This design was run with a modified .lib file in place of the original IHP SG13G2 PDK's. Gate delays, capacitances and power were changed (see the excerpt below), so these are not the results of the original IHP SG13G2. The PDK's .lef, .gds and wire RC files are unchanged.

## src/rtl/lvl_pkg.sv

```systemverilog
// Shared types and constants for the three-level survival sequencer.
// Level masks, LFSR reset value and FSM state encoding.
package lvl_pkg;

    typedef enum logic [2:0] {
        IDLE,
        DRAW,
        EVAL,
        WAIT_SW,
        PASS,
        FAIL,
        WIN
    } state_t;

    localparam logic [4:0] LFSR_SEED = 5'b00001;

    localparam logic [4:0] CRUCIAL_MASK [1:3] = '{
        5'b01111,
        5'b00111,
        5'b00011
    };

    localparam logic [4:0] SWITCH_MASK [1:3] = '{
        5'b00000,
        5'b01000,
        5'b01100
    };

    function automatic logic [4:0] crucial_of(input logic [1:0] lvl);
        logic [4:0] m;
        m = 5'b00000;
        case (lvl)
            2'd1:    m = CRUCIAL_MASK[1];
            2'd2:    m = CRUCIAL_MASK[2];
            2'd3:    m = CRUCIAL_MASK[3];
            default: m = 5'b00000;
        endcase
        return m;
    endfunction

    function automatic logic [4:0] switch_of(input logic [1:0] lvl);
        logic [4:0] m;
        m = 5'b00000;
        case (lvl)
            2'd1:    m = SWITCH_MASK[1];
            2'd2:    m = SWITCH_MASK[2];
            2'd3:    m = SWITCH_MASK[3];
            default: m = 5'b00000;
        endcase
        return m;
    endfunction

endpackage

```

## src/rtl/seq_lfsr5.sv

```systemverilog
// 5-bit XOR LFSR, the single random source for all levels.
// Synchronous load has priority; an all-zero seed is remapped.
module seq_lfsr5
    import lvl_pkg::*;
(
    input  logic       i_clk,
    input  logic       i_rst_n,
    input  logic       i_load,
    input  logic [4:0] i_seed,
    output logic [4:0] o_q
);

    logic [4:0] r_q;

    // Load the seed when asked, otherwise shift with feedback 4^2.
    always_ff @(posedge i_clk or negedge i_rst_n) begin
        if (!i_rst_n) begin
            r_q <= LFSR_SEED;
        end else if (i_load) begin
            r_q <= (i_seed == 5'b00000) ? LFSR_SEED : i_seed;
        end else begin
            r_q <= {r_q[3:0], r_q[4] ^ r_q[2]};
        end
    end

    assign o_q = r_q;

endmodule

```

## src/rtl/level_sequencer.sv

```systemverilog
// Three-level subsystem-survival game controller.
// One LFSR draws each level's vector; one FSM runs the levels.
module level_sequencer
    import lvl_pkg::*;
#(
    parameter int TIMEOUT = 100,
    parameter int TW      = 8
) (
    input  logic          clk,
    input  logic          rst,
    input  logic          start,
    input  logic          next,
    input  logic          seed_we,
    input  logic [4:0]    seed,
    input  logic [4:0]    sw,
    output logic [1:0]    level,
    output logic [4:0]    r_vec,
    output logic [4:0]    o_vec,
    output logic [4:0]    pending,
    output logic          level_pass,
    output logic          game_over,
    output logic          game_won,
    output logic [2:0]    score,
    output logic [TW-1:0] timer
);

    localparam logic [TW-1:0] LP_TIMEOUT = TW'(TIMEOUT);
    localparam logic [TW-1:0] LP_ONE     = TW'(1);

    state_t        r_state;
    state_t        w_state_n;
    logic [1:0]    r_lvl,   w_lvl_n;
    logic [4:0]    r_draw,  w_draw_n;
    logic [4:0]    r_off,   w_off_n;
    logic [4:0]    r_pend,  w_pend_n;
    logic          r_pass,  w_pass_n;
    logic          r_over,  w_over_n;
    logic          r_won,   w_won_n;
    logic [2:0]    r_score, w_score_n;
    logic [TW-1:0] r_timer, w_timer_n;

    logic [4:0]    w_lfsr;
    logic [4:0]    w_crit;
    logic [4:0]    w_swm;
    logic [4:0]    w_bad;
    logic [4:0]    w_hit;
    logic [4:0]    w_rem;
    logic [4:0]    w_fault;
    logic [2:0]    w_score_add;

    seq_lfsr5 u_lfsr (
        .i_clk   (clk),
        .i_rst_n (rst),
        .i_load  (seed_we),
        .i_seed  (seed),
        .o_q     (w_lfsr)
    );

    assign w_crit      = crucial_of(r_lvl);
    assign w_swm       = switch_of(r_lvl);
    assign w_bad       = sw & w_swm & r_draw;
    assign w_hit       = sw & r_pend;
    assign w_rem       = r_pend & ~sw;
    assign w_fault     = w_swm & ~r_draw;
    assign w_score_add = r_score + {1'b0, r_lvl};

    // Register FSM state and all datapath state together.
    always_ff @(posedge clk or negedge rst) begin
        if (!rst) begin
            r_state <= IDLE;
            r_lvl   <= 2'd0;
            r_draw  <= 5'b00000;
            r_off   <= 5'b00000;
            r_pend  <= 5'b00000;
            r_pass  <= 1'b0;
            r_over  <= 1'b0;
            r_won   <= 1'b0;
            r_score <= 3'd0;
            r_timer <= '0;
        end else begin
            r_state <= w_state_n;
            r_lvl   <= w_lvl_n;
            r_draw  <= w_draw_n;
            r_off   <= w_off_n;
            r_pend  <= w_pend_n;
            r_pass  <= w_pass_n;
            r_over  <= w_over_n;
            r_won   <= w_won_n;
            r_score <= w_score_n;
            r_timer <= w_timer_n;
        end
    end

    // Next-state and datapath updates for each game phase.
    always_comb begin
        w_state_n = r_state;
        w_lvl_n   = r_lvl;
        w_draw_n  = r_draw;
        w_off_n   = r_off;
        w_pend_n  = r_pend;
        w_pass_n  = 1'b0;
        w_over_n  = r_over;
        w_won_n   = r_won;
        w_score_n = r_score;
        w_timer_n = r_timer;
        unique case (r_state)
            IDLE, FAIL, WIN: begin
                if (start) begin
                    w_lvl_n   = 2'd1;
                    w_score_n = 3'd0;
                    w_over_n  = 1'b0;
                    w_won_n   = 1'b0;
                    w_state_n = DRAW;
                end
            end
            DRAW: begin
                w_draw_n  = w_lfsr;
                w_off_n   = 5'b00000;
                w_state_n = EVAL;
            end
            EVAL: begin
                if ((r_draw & w_crit) != w_crit) begin
                    w_over_n  = 1'b1;
                    w_state_n = FAIL;
                end else begin
                    w_pend_n = w_fault;
                    if (w_fault != 5'b00000) begin
                        w_timer_n = LP_TIMEOUT;
                        w_state_n = WAIT_SW;
                    end else begin
                        w_score_n = w_score_add;
                        w_pass_n  = 1'b1;
                        w_state_n = PASS;
                    end
                end
            end
            WAIT_SW: begin
                if (w_bad != 5'b00000) begin
                    w_over_n  = 1'b1;
                    w_state_n = FAIL;
                end else begin
                    w_pend_n = w_rem;
                    w_off_n  = r_off | w_hit;
                    if (w_rem == 5'b00000) begin
                        w_score_n = w_score_add;
                        w_pass_n  = 1'b1;
                        w_state_n = PASS;
                    end else if (r_timer == LP_ONE) begin
                        w_over_n  = 1'b1;
                        w_state_n = FAIL;
                    end else begin
                        w_timer_n = r_timer - LP_ONE;
                    end
                end
            end
            PASS: begin
                if (r_lvl == 2'd3) begin
                    w_won_n   = 1'b1;
                    w_state_n = WIN;
                end else if (next) begin
                    w_lvl_n   = r_lvl + 2'd1;
                    w_state_n = DRAW;
                end
            end
            default: begin
                w_state_n = IDLE;
            end
        endcase
    end

    assign level      = r_lvl;
    assign r_vec      = r_draw;
    assign o_vec      = r_draw & ~r_off;
    assign pending    = r_pend;
    assign level_pass = r_pass;
    assign game_over  = r_over;
    assign game_won   = r_won;
    assign score      = r_score;
    assign timer      = r_timer;

endmodule

```

## config.mk

```make
export PLATFORM = ihp-sg13g2
export DESIGN_NAME = level_sequencer
export DESIGN_NICKNAME = d
export VERILOG_FILES = /design/src/rtl/lvl_pkg.sv /design/src/rtl/seq_lfsr5.sv /design/src/rtl/level_sequencer.sv
export SDC_FILE = /design/constraint.sdc
export NUM_CORES = 1
export LEC_CHECK = 0
export ABC_AREA = 1
export BUFFER_PORTS_ARGS = -buffer_cell sg13g2_buf_2
export CAP_MARGIN = 30
export CORE_MARGIN = 24
export CORE_UTILIZATION = 35
export CTS_CLUSTER_DIAMETER = 120
export CTS_CLUSTER_SIZE = 4
export DETAILED_ROUTE_END_ITERATION = 10
export LIB_FILES = /design/modified/sg13g2_stdcell_typ_1p20V_25C.lib
export PLACE_DENSITY = 0.61
export SETUP_SLACK_MARGIN = 0.4
export SYNTH_ARGS = -nofsm -noshare
export SYNTH_HDL_FRONTEND = slang
export SYNTH_HIERARCHICAL = 1
export SYNTH_SLANG_ARGS = --single-unit
```

## constraint.sdc

```tcl
create_clock -name clk -period 1.3 [get_ports clk]
set_clock_uncertainty 0.15 [all_clocks]
set_input_delay 0.065 -clock clk [delete_from_list [all_inputs] [get_ports clk]]
set_output_delay 0.065 -clock clk [all_outputs]
set_load 0.03 [all_outputs]
```

## ihp-sg13g2_excerpts/config.mk

```make
# From ihp-sg13g2/config.mk (excerpt)
# A value set with ?= is a default, which the design's own settings replace.
export DONT_USE_CELLS += \
sg13g2_lgcp_1 \
sg13g2_sighold \
sg13g2_slgcp_1 \
sg13g2_dfrbp_2
export IO_PLACER_V ?= Metal2
export IO_PLACER_H ?= Metal3
export CORE_MARGIN ?= 17.5
export PLACE_DENSITY ?= 0.65
export MIN_ROUTING_LAYER    ?= Metal2
export MAX_ROUTING_LAYER    ?= Metal5
```

## ihp-sg13g2_excerpts/tech.lef

```lef
# From ihp-sg13g2/lef/sg13g2_tech.lef (excerpt)
LAYER Metal2
  TYPE ROUTING ;
  DIRECTION VERTICAL ;
  PITCH 0.48 ;
  WIDTH 0.20 ;
END Metal2
LAYER Metal3
  TYPE ROUTING ;
  DIRECTION HORIZONTAL ;
  PITCH 0.42 ;
  WIDTH 0.20 ;
END Metal3
LAYER Metal4
  TYPE ROUTING ;
  DIRECTION VERTICAL ;
  PITCH 0.48 ;
  WIDTH 0.20 ;
END Metal4
LAYER Metal5
  TYPE ROUTING ;
  DIRECTION HORIZONTAL ;
  PITCH 0.42 ;
  WIDTH 0.20 ;
END Metal5
# From ihp-sg13g2/lef/sg13g2_stdcell.lef (excerpt)
SITE CoreSite
  CLASS CORE ;
  SIZE 0.48 BY 3.78 ;
END CoreSite
```

## ihp-sg13g2_excerpts/setRC.tcl

```tcl
# From ihp-sg13g2/setRC.tcl (excerpt)
# kohm/um and pF/um, for estimates until the routed wires are extracted.
set_layer_rc -layer Metal2 -resistance 2.53519E-03 -capacitance 1.69121E-04
set_layer_rc -layer Metal3 -resistance 1.54329E-03 -capacitance 1.82832E-04
set_layer_rc -layer Metal4 -resistance 6.31424E-04 -capacitance 1.66454E-04
set_layer_rc -layer Metal5 -resistance 6.84051E-04 -capacitance 8.57431E-05
set_wire_rc -signal -resistance 2.07259E-03 -capacitance 1.73072E-04
set_wire_rc -clock -resistance 2.48603E-03 -capacitance 1.44812E-04
```

## ihp-sg13g2_excerpts/modified/cells.lib

```liberty
/* modified .lib (not the original values) */
/* An excerpt, not the whole library; the values are the modified ones that the flow read. It holds,
   for a selection of cell families, the type with the most total area after synthesis. It also
   covers part of the worst setup path after layout. Delay tables are given for some arcs of that
   path, cut to the rows and columns near its slews and loads. The other tables are samples, cut to
   their first index points. Other cells, attributes and tables are omitted. */
/* /design/modified/sg13g2_stdcell_typ_1p20V_25C.lib (modified) */
library (sg13g2_stdcell_typ_1p20V_25C) {
  delay_model : table_lookup;
  capacitive_load_unit (1,pf);
  leakage_power_unit : "1pW";
  time_unit : "1ns";
  voltage_unit : "1V";
  nom_voltage : 1.2;
  power_lut_template (POWER_7x7ds1) {
    variable_1 : input_transition_time;
    variable_2 : total_output_net_capacitance;
  }
  lu_table_template (TIMING_DELAY_7x7ds1) {
    variable_1 : input_net_transition;
    variable_2 : total_output_net_capacitance;
  }
  power_lut_template (passive_POWER_7x1ds1) {
    variable_1 : input_transition_time;
  }
  cell (sg13g2_a21oi_1) {
    area : 9.072;
    cell_leakage_power : 107.608;
    pin (Y) {
      direction : "output";
      function : "!((A1*A2)+B1)";
      timing () {
        related_pin : "A1";
        timing_sense : negative_unate;
        timing_type : combinational;
        cell_rise (TIMING_DELAY_7x7ds1) {
          index_1 ("0.0186, 0.0966, 0.174");
          index_2 ("0.001, 0.0234");
          values ( \
            "0.0558231, 0.212657", \
            "0.0864509, 0.251283", \
            "0.103217, 0.283758" \
          );
        }
      }
    }
    pin (A1) {
      direction : "input";
      capacitance : 0.00298378;
    }
    pin (A2) {
      direction : "input";
      capacitance : 0.003019;
    }
    pin (B1) {
      direction : "input";
      capacitance : 0.00284951;
    }
  }
  cell (sg13g2_buf_16) {
    area : 45.36;
    cell_leakage_power : 1565.49;
    pin (X) {
      direction : "output";
      function : "A";
    }
    pin (A) {
      direction : "input";
      capacitance : 0.0129579;
    }
  }
  cell (sg13g2_buf_2) {
    area : 9.072;
    pin (X) {
      direction : "output";
      function : "A";
      timing () {
        related_pin : "A";
        timing_sense : positive_unate;
        timing_type : combinational;
        cell_fall (TIMING_DELAY_7x7ds1) {
          index_1 ("0.0186, 0.0966");
          index_2 ("0.001, 0.0468");
          values ( \
            "0.0824144, 0.165467", \
            "0.131394, 0.216201" \
          );
        }
      }
    }
    pin (A) {
      direction : "input";
      capacitance : 0.00199064;
    }
  }
  cell (sg13g2_dfrbpq_1) {
    area : 48.9888;
    cell_leakage_power : 576.883;
    pin (Q) {
      direction : "output";
      function : "IQ";
    }
    pin (CLK) {
      direction : "input";
      capacitance : 0.00310204;
      internal_power () {
        rise_power (passive_POWER_7x1ds1) {
          index_1 ("0.0186, 0.0966");
          values ( \
            "0.0130352, 0.0125794" \
          );
        }
      }
    }
    pin (D) {
      direction : "input";
      capacitance : 0.00158997;
    }
    pin (RESET_B) {
      direction : "input";
      capacitance : 0.00569706;
    }
    ff (IQ,IQN) {
      clear : "RESET_B'";
      clocked_on : "CLK";
      next_state : "D";
    }
  }
  cell (sg13g2_dfrbpq_2) {
    area : 50.8032;
    pin (Q) {
      direction : "output";
      function : "IQ";
      timing () {
        related_pin : "CLK";
        timing_sense : non_unate;
        timing_type : rising_edge;
        cell_rise (TIMING_DELAY_7x7ds1) {
          index_1 ("0.0186, 0.0966");
          index_2 ("0.001, 0.0468");
          values ( \
            "0.16078, 0.229675", \
            "0.196827, 0.265714" \
          );
        }
      }
    }
    pin (CLK) {
      direction : "input";
      capacitance : 0.00311255;
    }
    pin (D) {
      direction : "input";
      capacitance : 0.00159407;
    }
    pin (RESET_B) {
      direction : "input";
      capacitance : 0.00574641;
    }
    ff (IQ,IQN) {
      clear : "RESET_B'";
      clocked_on : "CLK";
      next_state : "D";
    }
  }
  cell (sg13g2_inv_1) {
    area : 5.4432;
    cell_leakage_power : 40.9521;
    pin (Y) {
      direction : "output";
      function : "!(A)";
      internal_power () {
        related_pin : "A";
        rise_power (POWER_7x7ds1) {
          index_1 ("0.0186, 0.0966, 0.174");
          index_2 ("0.001, 0.0234, 0.039");
          values ( \
            "0.00247494, 0.00318262, 0.00317289", \
            "0.00247421, 0.00278869, 0.00291364", \
            "0.00277328, 0.00269789, 0.00277338" \
          );
        }
      }
    }
    pin (A) {
      direction : "input";
      capacitance : 0.00235131;
    }
  }
  cell (sg13g2_inv_4) {
    area : 10.8864;
    pin (Y) {
      direction : "output";
      function : "!(A)";
      timing () {
        related_pin : "A";
        timing_sense : negative_unate;
        timing_type : combinational;
        cell_fall (TIMING_DELAY_7x7ds1) {
          index_1 ("0.0186, 0.0966");
          index_2 ("0.001, 0.0936");
          values ( \
            "0.0217946, 0.0966332", \
            "0.0428536, 0.157687" \
          );
        }
      }
    }
    pin (A) {
      direction : "input";
      capacitance : 0.0092013;
    }
  }
  cell (sg13g2_mux2_1) {
    area : 18.144;
    cell_leakage_power : 246.339;
    pin (X) {
      direction : "output";
      function : "(!S*A0)+(S*A1)";
      timing () {
        related_pin : "A0";
        timing_sense : positive_unate;
        timing_type : combinational;
        cell_rise (TIMING_DELAY_7x7ds1) {
          index_1 ("0.0186, 0.0966");
          index_2 ("0.001, 0.0234, 0.039");
          values ( \
            "0.0816506, 0.154637, 0.200513", \
            "0.118354, 0.191684, 0.23766" \
          );
        }
      }
    }
    pin (A0) {
      direction : "input";
      capacitance : 0.00291958;
    }
    pin (A1) {
      direction : "input";
      capacitance : 0.00302884;
    }
    pin (S) {
      direction : "input";
      capacitance : 0.00530283;
    }
  }
  cell (sg13g2_nand2_1) {
    area : 7.2576;
    cell_leakage_power : 64.9965;
    pin (Y) {
      direction : "output";
      function : "!(A*B)";
    }
    pin (A) {
      direction : "input";
      capacitance : 0.00230874;
    }
    pin (B) {
      direction : "input";
      capacitance : 0.0023825;
    }
  }
  cell (sg13g2_nand2_2) {
    area : 10.8864;
    pin (Y) {
      direction : "output";
      function : "!(A*B)";
      timing () {
        related_pin : "A";
        timing_sense : negative_unate;
        timing_type : combinational;
        cell_fall (TIMING_DELAY_7x7ds1) {
          index_1 ("0.0186, 0.0966, 0.174");
          index_2 ("0.001, 0.0468, 0.078");
          values ( \
            "0.0299797, 0.138766, 0.210584", \
            "0.0525573, 0.183476, 0.256166", \
            "0.0652962, 0.22231, 0.29946" \
          );
        }
      }
    }
    pin (A) {
      direction : "input";
      capacitance : 0.0044733;
    }
    pin (B) {
      direction : "input";
      capacitance : 0.0045705;
    }
  }
  cell (sg13g2_nor2_1) {
    area : 7.2576;
    cell_leakage_power : 54.7295;
    pin (Y) {
      direction : "output";
      function : "!(A+B)";
      internal_power () {
        related_pin : "B";
        rise_power (POWER_7x7ds1) {
          index_1 ("0.0186, 0.0966, 0.174");
          index_2 ("0.001, 0.0234");
          values ( \
            "0.00251203, 0.00298187", \
            "0.00241821, 0.00269703", \
            "0.0025915, 0.00267215" \
          );
        }
      }
    }
    pin (A) {
      direction : "input";
      capacitance : 0.00243254;
    }
    pin (B) {
      direction : "input";
      capacitance : 0.00233525;
    }
  }
  cell (sg13g2_nor2_2) {
    area : 10.8864;
    pin (Y) {
      direction : "output";
      function : "!(A+B)";
      timing () {
        related_pin : "B";
        timing_sense : negative_unate;
        timing_type : combinational;
        cell_rise (TIMING_DELAY_7x7ds1) {
          index_1 ("0.0186, 0.0966, 0.174");
          index_2 ("0.001, 0.0234, 0.039");
          values ( \
            "0.0239169, 0.0764742, 0.111631", \
            "0.0397204, 0.102596, 0.138542", \
            "0.0478524, 0.124442, 0.163567" \
          );
        }
      }
    }
    pin (A) {
      direction : "input";
      capacitance : 0.00464266;
    }
    pin (B) {
      direction : "input";
      capacitance : 0.00448346;
    }
  }
  cell (sg13g2_nor2b_1) {
    area : 9.072;
    pin (Y) {
      direction : "output";
      function : "!(A+!B_N)";
      timing () {
        related_pin : "A";
        timing_sense : negative_unate;
        timing_type : combinational;
        cell_fall (TIMING_DELAY_7x7ds1) {
          index_1 ("0.0186, 0.0966");
          index_2 ("0.001, 0.0234");
          values ( \
            "0.016836, 0.0567586", \
            "0.033171, 0.0922368" \
          );
        }
      }
    }
    pin (A) {
      direction : "input";
      capacitance : 0.00233878;
    }
    pin (B_N) {
      direction : "input";
      capacitance : 0.00181274;
    }
  }
  cell (sg13g2_nor2b_2) {
    area : 12.7008;
    pin (Y) {
      direction : "output";
      function : "!(A+!B_N)";
      timing () {
        related_pin : "A";
        timing_sense : negative_unate;
        timing_type : combinational;
        cell_fall (TIMING_DELAY_7x7ds1) {
          index_1 ("0.0186, 0.0966, 0.174");
          index_2 ("0.001, 0.0468, 0.078");
          values ( \
            "0.0154402, 0.0586832, 0.0864641", \
            "0.0302575, 0.0942572, 0.124298", \
            "0.0380544, 0.121009, 0.156116" \
          );
        }
      }
    }
    pin (A) {
      direction : "input";
      capacitance : 0.00453732;
    }
    pin (B_N) {
      direction : "input";
      capacitance : 0.00214438;
    }
  }
  cell (sg13g2_o21ai_1) {
    area : 9.072;
    cell_leakage_power : 78.5168;
    pin (Y) {
      direction : "output";
      function : "!((A1+A2)*B1)";
      timing () {
        related_pin : "A1";
        timing_sense : negative_unate;
        timing_type : combinational;
        cell_rise (TIMING_DELAY_7x7ds1) {
          index_1 ("0.0186, 0.0966");
          index_2 ("0.001, 0.0234");
          values ( \
            "0.0815466, 0.272825", \
            "0.116325, 0.312359" \
          );
        }
      }
    }
    pin (A1) {
      direction : "input";
      capacitance : 0.00279839;
    }
    pin (A2) {
      direction : "input";
      capacitance : 0.0027727;
    }
    pin (B1) {
      direction : "input";
      capacitance : 0.00266399;
    }
  }
  cell (sg13g2_xnor2_1) {
    area : 14.5152;
    cell_leakage_power : 126.599;
    pin (Y) {
      direction : "output";
      function : "!(A^B)";
      timing () {
        related_pin : "A";
        timing_sense : non_unate;
        timing_type : combinational;
        cell_rise (TIMING_DELAY_7x7ds1) {
          index_1 ("0.0186, 0.0966");
          index_2 ("0.001, 0.0234");
          values ( \
            "0.0489565, 0.167773", \
            "0.073744, 0.196725" \
          );
        }
      }
    }
    pin (A) {
      direction : "input";
      capacitance : 0.00652128;
    }
    pin (B) {
      direction : "input";
      capacitance : 0.00590244;
    }
  }
}
```

# results with the modified .lib
-- The excerpt's cells in the synthesized netlist
- instances and area (cell ; number ; area (um^2)):
    dfrbpq_1 ; 39 ; 1910.6
    nor2_1 ; 84 ; 609.6
    inv_1 ; 43 ; 234.1
    nand2_1 ; 32 ; 232.2
    nor2b_1 ; 23 ; 208.7
    a21oi_1 ; 14 ; 127.0
    nor2_2 ; 8 ; 87.1
    mux2_1 ; 4 ; 72.6
    o21ai_1 ; 6 ; 54.4
    nor2b_2 ; 4 ; 50.8
    buf_16 ; 1 ; 45.4
    nand2_2 ; 2 ; 21.8
    xnor2_1 ; 1 ; 14.5
    inv_4 ; 1 ; 10.9
    other types (11) ; 54 ; 589.6
    all cells ; 316 ; 4269.2

-- Cell delays on the worst setup path of the routed design
Extracted parasitics: loads include the wires, and delays are computed at the effective capacitance, not at the whole load.
- path type: flip-flop to flip-flop
- launch clock arrival: 0.3135 ns
- arcs (cell ; arc ; edges ; input wire delay (ns) ; slew at the input (ns) ; fanout ; load capacitance (pF) ; arc delay (ns)):
    dfrbpq_2 ; CLK->Q ; rise->rise ; 0.0000 ; 0.0681 ; 3 ; 0.0172 ; 0.2079
    inv_4 ; A->Y ; rise->fall ; 0.0003 ; 0.0458 ; 2 ; 0.0082 ; 0.0361
    nor2_2 ; B->Y ; fall->rise ; 0.0001 ; 0.0227 ; 3 ; 0.0110 ; 0.0484
    nand2_2 ; A->Y ; rise->fall ; 0.0001 ; 0.0488 ; 5 ; 0.0252 ; 0.1005
    buf_2 ; A->X ; fall->fall ; 0.0002 ; 0.0947 ; 2 ; 0.0094 ; 0.1457
    nor3_2 ; C->Y ; fall->rise ; 0.0002 ; 0.0397 ; 4 ; 0.0206 ; 0.1093
    inv_2 ; A->Y ; rise->fall ; 0.0002 ; 0.1228 ; 1 ; 0.0049 ; 0.0602
    nor3_2 ; C->Y ; fall->rise ; 0.0000 ; 0.0406 ; 1 ; 0.0122 ; 0.0798
    nor2b_2 ; A->Y ; rise->fall ; 0.0002 ; 0.0845 ; 4 ; 0.0156 ; 0.0472
    inv_2 ; A->Y ; fall->rise ; 0.0001 ; 0.0329 ; 2 ; 0.0065 ; 0.0392
    nor2b_1 ; A->Y ; rise->fall ; 0.0000 ; 0.0304 ; 1 ; 0.0058 ; 0.0285
    nor2_2 ; B->Y ; fall->rise ; 0.0001 ; 0.0242 ; 1 ; 0.0027 ; 0.0291
- arrival time: 1.2468 ns
- data required time: 1.3494 ns
- path slack: 0.1026 ns

# results with the modified .lib
==> results.txt <==
- Row generation in the floorplan step produced 28 rows.
- The share of synthesized area in the top cell type comes to 0.448.
- Most frequently used cell type in the post-synthesis netlist: sg13g2_nor2_1
- Total of warnings raised by yosys: 4
- H-tree depth: 3
* Clock transition time at the flip-flop clock pins of the worst setup and hold paths: 0.07 ns
- In the synthesized netlist, the number of instances is 316.
- Total Negative Setup Slacks: 0 ns
- Final-report hold violation count: 15
- The clock net in this run drives a total of 39 sinks.
- Tap insertion was completed with 0 tapcells.
- Num CTS Buffers: 9
* Leak pwr: 0.383 µW
- Hold timing on the final database bottoms out at a slack of -0.102 ns.
- Power per standard cell area: around 1200 nW/µm²
- Horizontal die dimension: 158 µm
- The share of total power dissipated in sequential elements is 0.372.
* Commonest register cell after synthesis: sg13g2_dfrbpq_1
- Number of nets in the layout: 450
- Setup violations remaining at the end of the flow were counted as 0.
* Number of buffers on the longest clock path: 2
- Post-route antenna net violation count: 0
* Internal Dissipation: ~5700 µW
- Post-synthesis register bit count: 39
* Combinational share of power: 0.535
* Core Footprint: ~12000 µm²
* Synth area leaders: sg13g2_dfrbpq_1 (45%), sg13g2_nor2_1 (14%), sg13g2_nor3_1 (6.6%)
- Antenna violations before repair: 0
- The synthesized netlist contains 25 unique library cells.
* GPL Wtd Cong: 0.498
- Detail Placement HPWL: 6.76 mm
- Top cell type by total area after synthesis: sg13g2_dfrbpq_1
- Buffers placed on the I/O ports in this run total 45.
* Via count: 2319
* Critical Path Fanout Max: 5
- # fillers: 657
- In the routed design, unresolved DRC markers number 0.
* Die H: ~160 µm
* Via density: 5.27
* Cell with the largest stage delay on the worst path: sg13g2_dfrbpq_2
- Switching portion of total power: 0.275
- Max-fanout violation count: 0
* Switch Pwr: 2170 µW
- Max-cap violations in this run came to 0.
- The via count of the first global-routing pass is 2371.
- Source-to-sink clock delay at the later pin of the worst-skew pair: 0.31 ns
- STA puts the critical path data required time at about 1.4 ns.
- Area growth from synthesis to final layout: 52.7%
- TritonCTS built the clock tree.
- Crit path launch type: flip-flop
- Library cell used as clock root buffer: sg13g2_buf_4
- Dividing the final minimum period by the clock period gives 0.921.
- WL final: 9.77 mm
* Portion of total power attributed to the clock network: 0.093
* Actual slew at the worst max-slew pin: ~0.32 ns
- In this design, the stage delay of the slowest critical-path cell is between 0.2 and 0.25 ns.
- For this run, the total global-route usage over all layers was measured as 0.0531.
- Crit path cell chain: inv_4 -> nor2_2 -> nand2_2 -> buf_2 -> nor3_2 -> inv_2 -> nor3_2 -> nor2b_2 -> inv_2 -> nor2b_1 -> nor2_2
- Global routing finished with a remaining overflow of 0.
- Post-synth top cells: sg13g2_nor2_1 (84), sg13g2_inv_1 (43), sg13g2_dfrbpq_1 (39)
* Clock period minus worst slack: 1.20 ns
- Unrepaired setup endpoints after global routing: yes
- The final reports fail on negative hold slack.
* Max Transition Viols Final: 0
* Detailed router's first-iteration violation count: ~140
- Sequential fraction of the synthesis area: 0.448
- Worst min path class: input port to flip-flop
- Area of the die: between 20000 and 30000 µm²
- Initial Util: 0.365
- Net count of the mapped netlist: 331
- Maximum number of pins on one net before global-route repair: 9
- Static timing analysis puts the maximum clock frequency at 835 MHz.
- After detailed routing, the average wire length per cell comes to around 22 µm.
- Max transition margin: 0.873
- Boundary Pins: 46
- Avg Cell Area, Syn: 13.5 µm²
* Router iterations before antenna repair: 4
* Result of the run: finished with violations
- Total inserted antenna cells: 0
- Data arrives at the worst endpoint at around 1.3 ns.
* Start-to-end type of the worst setup path: flip-flop to flip-flop
- The first global-routing pass estimated 15.5 mm of wire.
- Fraction of final layout cells with drive strength greater than 1: 0.427
- Endpoint kind of the worst setup timing path: flip-flop
* Cell area after technology mapping: about 4300 µm²
- VDD sags by at most 16000 µV.
-- repair_timing --
item / in CTS / in global routing
pin swaps: 12 / 15
resized for setup: 110 / 50
hold buffers: 7 / 2
endpoints found under the hold margin: 25 / 17
endpoints found under the setup margin: 60 / 65
setup buffers: 27 / 14
-- worst paths after layout --
path / from / endpoint / slack, ns / depth (start not counted)
min reg2reg: u_lfsr/o_q[0] / u_lfsr/o_q[1] / 0.13 / 1
max: r_state[1] / r_state[2] / 0.10 / 11
max in group asynchronous: rst / score[1] / 0.71 / 2
max reg2reg: r_state[1] / r_state[2] / 0.10 / 11
min in group asynchronous: rst / r_off[0] / 0.04 / 2
min: start / level[1] / -0.10 / 4
-- state kept, by name, indices dropped and copies added, names as in the netlist --
name	count
r_state	3
pending	5
score	3
u_lfsr/o_q	5
r_vec	5
r_off	5
game_won	1
game_over	1
level_pass	1
timer	8
level	2
-- layer usage --
| layer | vias up | global-route usage | routed length (µm) | part of all wire |
|---|---|---|---|---|
| Metal5 | - | 0 | 0 | 0 |
| Metal2 | 1020 | 0.142 | 5830 | 0.60 |
| Metal4 | 0 | 0.00123 | 190 | 0.019 |
| Metal1 | 1260 | - | - | - |
| Metal3 | 39 | 0.0766 | 3750 | 0.38 |
-- power groups by stage --
stage / registers [µW] / clock network [µW] / logic [µW]
after CTS: 2910 / 755 / 3710
after floorplan: 3130 / 0 / 1370
after global routing: 2990 / 813 / 4520
after detailed placement: 2890 / 0 / 2380
after global placement: 2880 / 0 / 2350
final: 2940 / 739 / 4230
-- area by class of cell --
class | instances | area [µm²] | area share
repair buffers | 111 | 1850 | 0.284
flip-flops and latches | 39 | 1960 | 0.300
clock buffers | 16 | 189 | 0.0289
inverters | 47 | 314 | 0.0481
multi-input cells | 227 | 2210 | 0.339
-- kinds of logic (layout without fill, tap and decap cells) --
| group | Yosys count | count (layout) | share of synthesized area |
|---|---|---|---|
| xor+xnor | 1 | 1 | 0.00340 |
| compound gates | 26 | 26 | 0.0620 |
| mux | 4 | 4 | 0.0170 |
| simple gates | 196 | 196 | 0.385 |
| buf+inv | 50 | 174 | 0.0846 |
| flops | 39 | 39 | 0.448 |
-- cell usage in the layout, fill, tap and decap left out, drive strengths merged --
master and count:
a21oi 19, a22oi 1, buf 118, dfrbpq 39, dlygate4sd3 9, inv 47, mux2 4, nand2 34
nand2b 3, nand3 2, nor2 92, nor2b 27, nor3 37, nor4 1, o21ai 6, xnor2 1
-- critical path, delay by kind of cell, from the launching register on --
| family | cells | cell delay (ns) |
|---|---|---|
| buf+inv | 4 | 0.29 |
| flops | 1 | 0.21 |
| simple gates | 7 | 0.45 |
-- stage by stage --
stage	cell area (µm²)	setup slack (ns)	std cells	total power (µW)	util
finish	6520	0.103	440	7910	0.558
detailed placement	4810	0.101	374	5260	0.411
global route	6520	0.0300	440	8320	0.558
floorplan	4360	0.312	316	4490	-
global placement	4810	0.116	374	5230	0.411
CTS	6070	0.158	424	7380	0.520
Power figures use the tool's default switching activity.
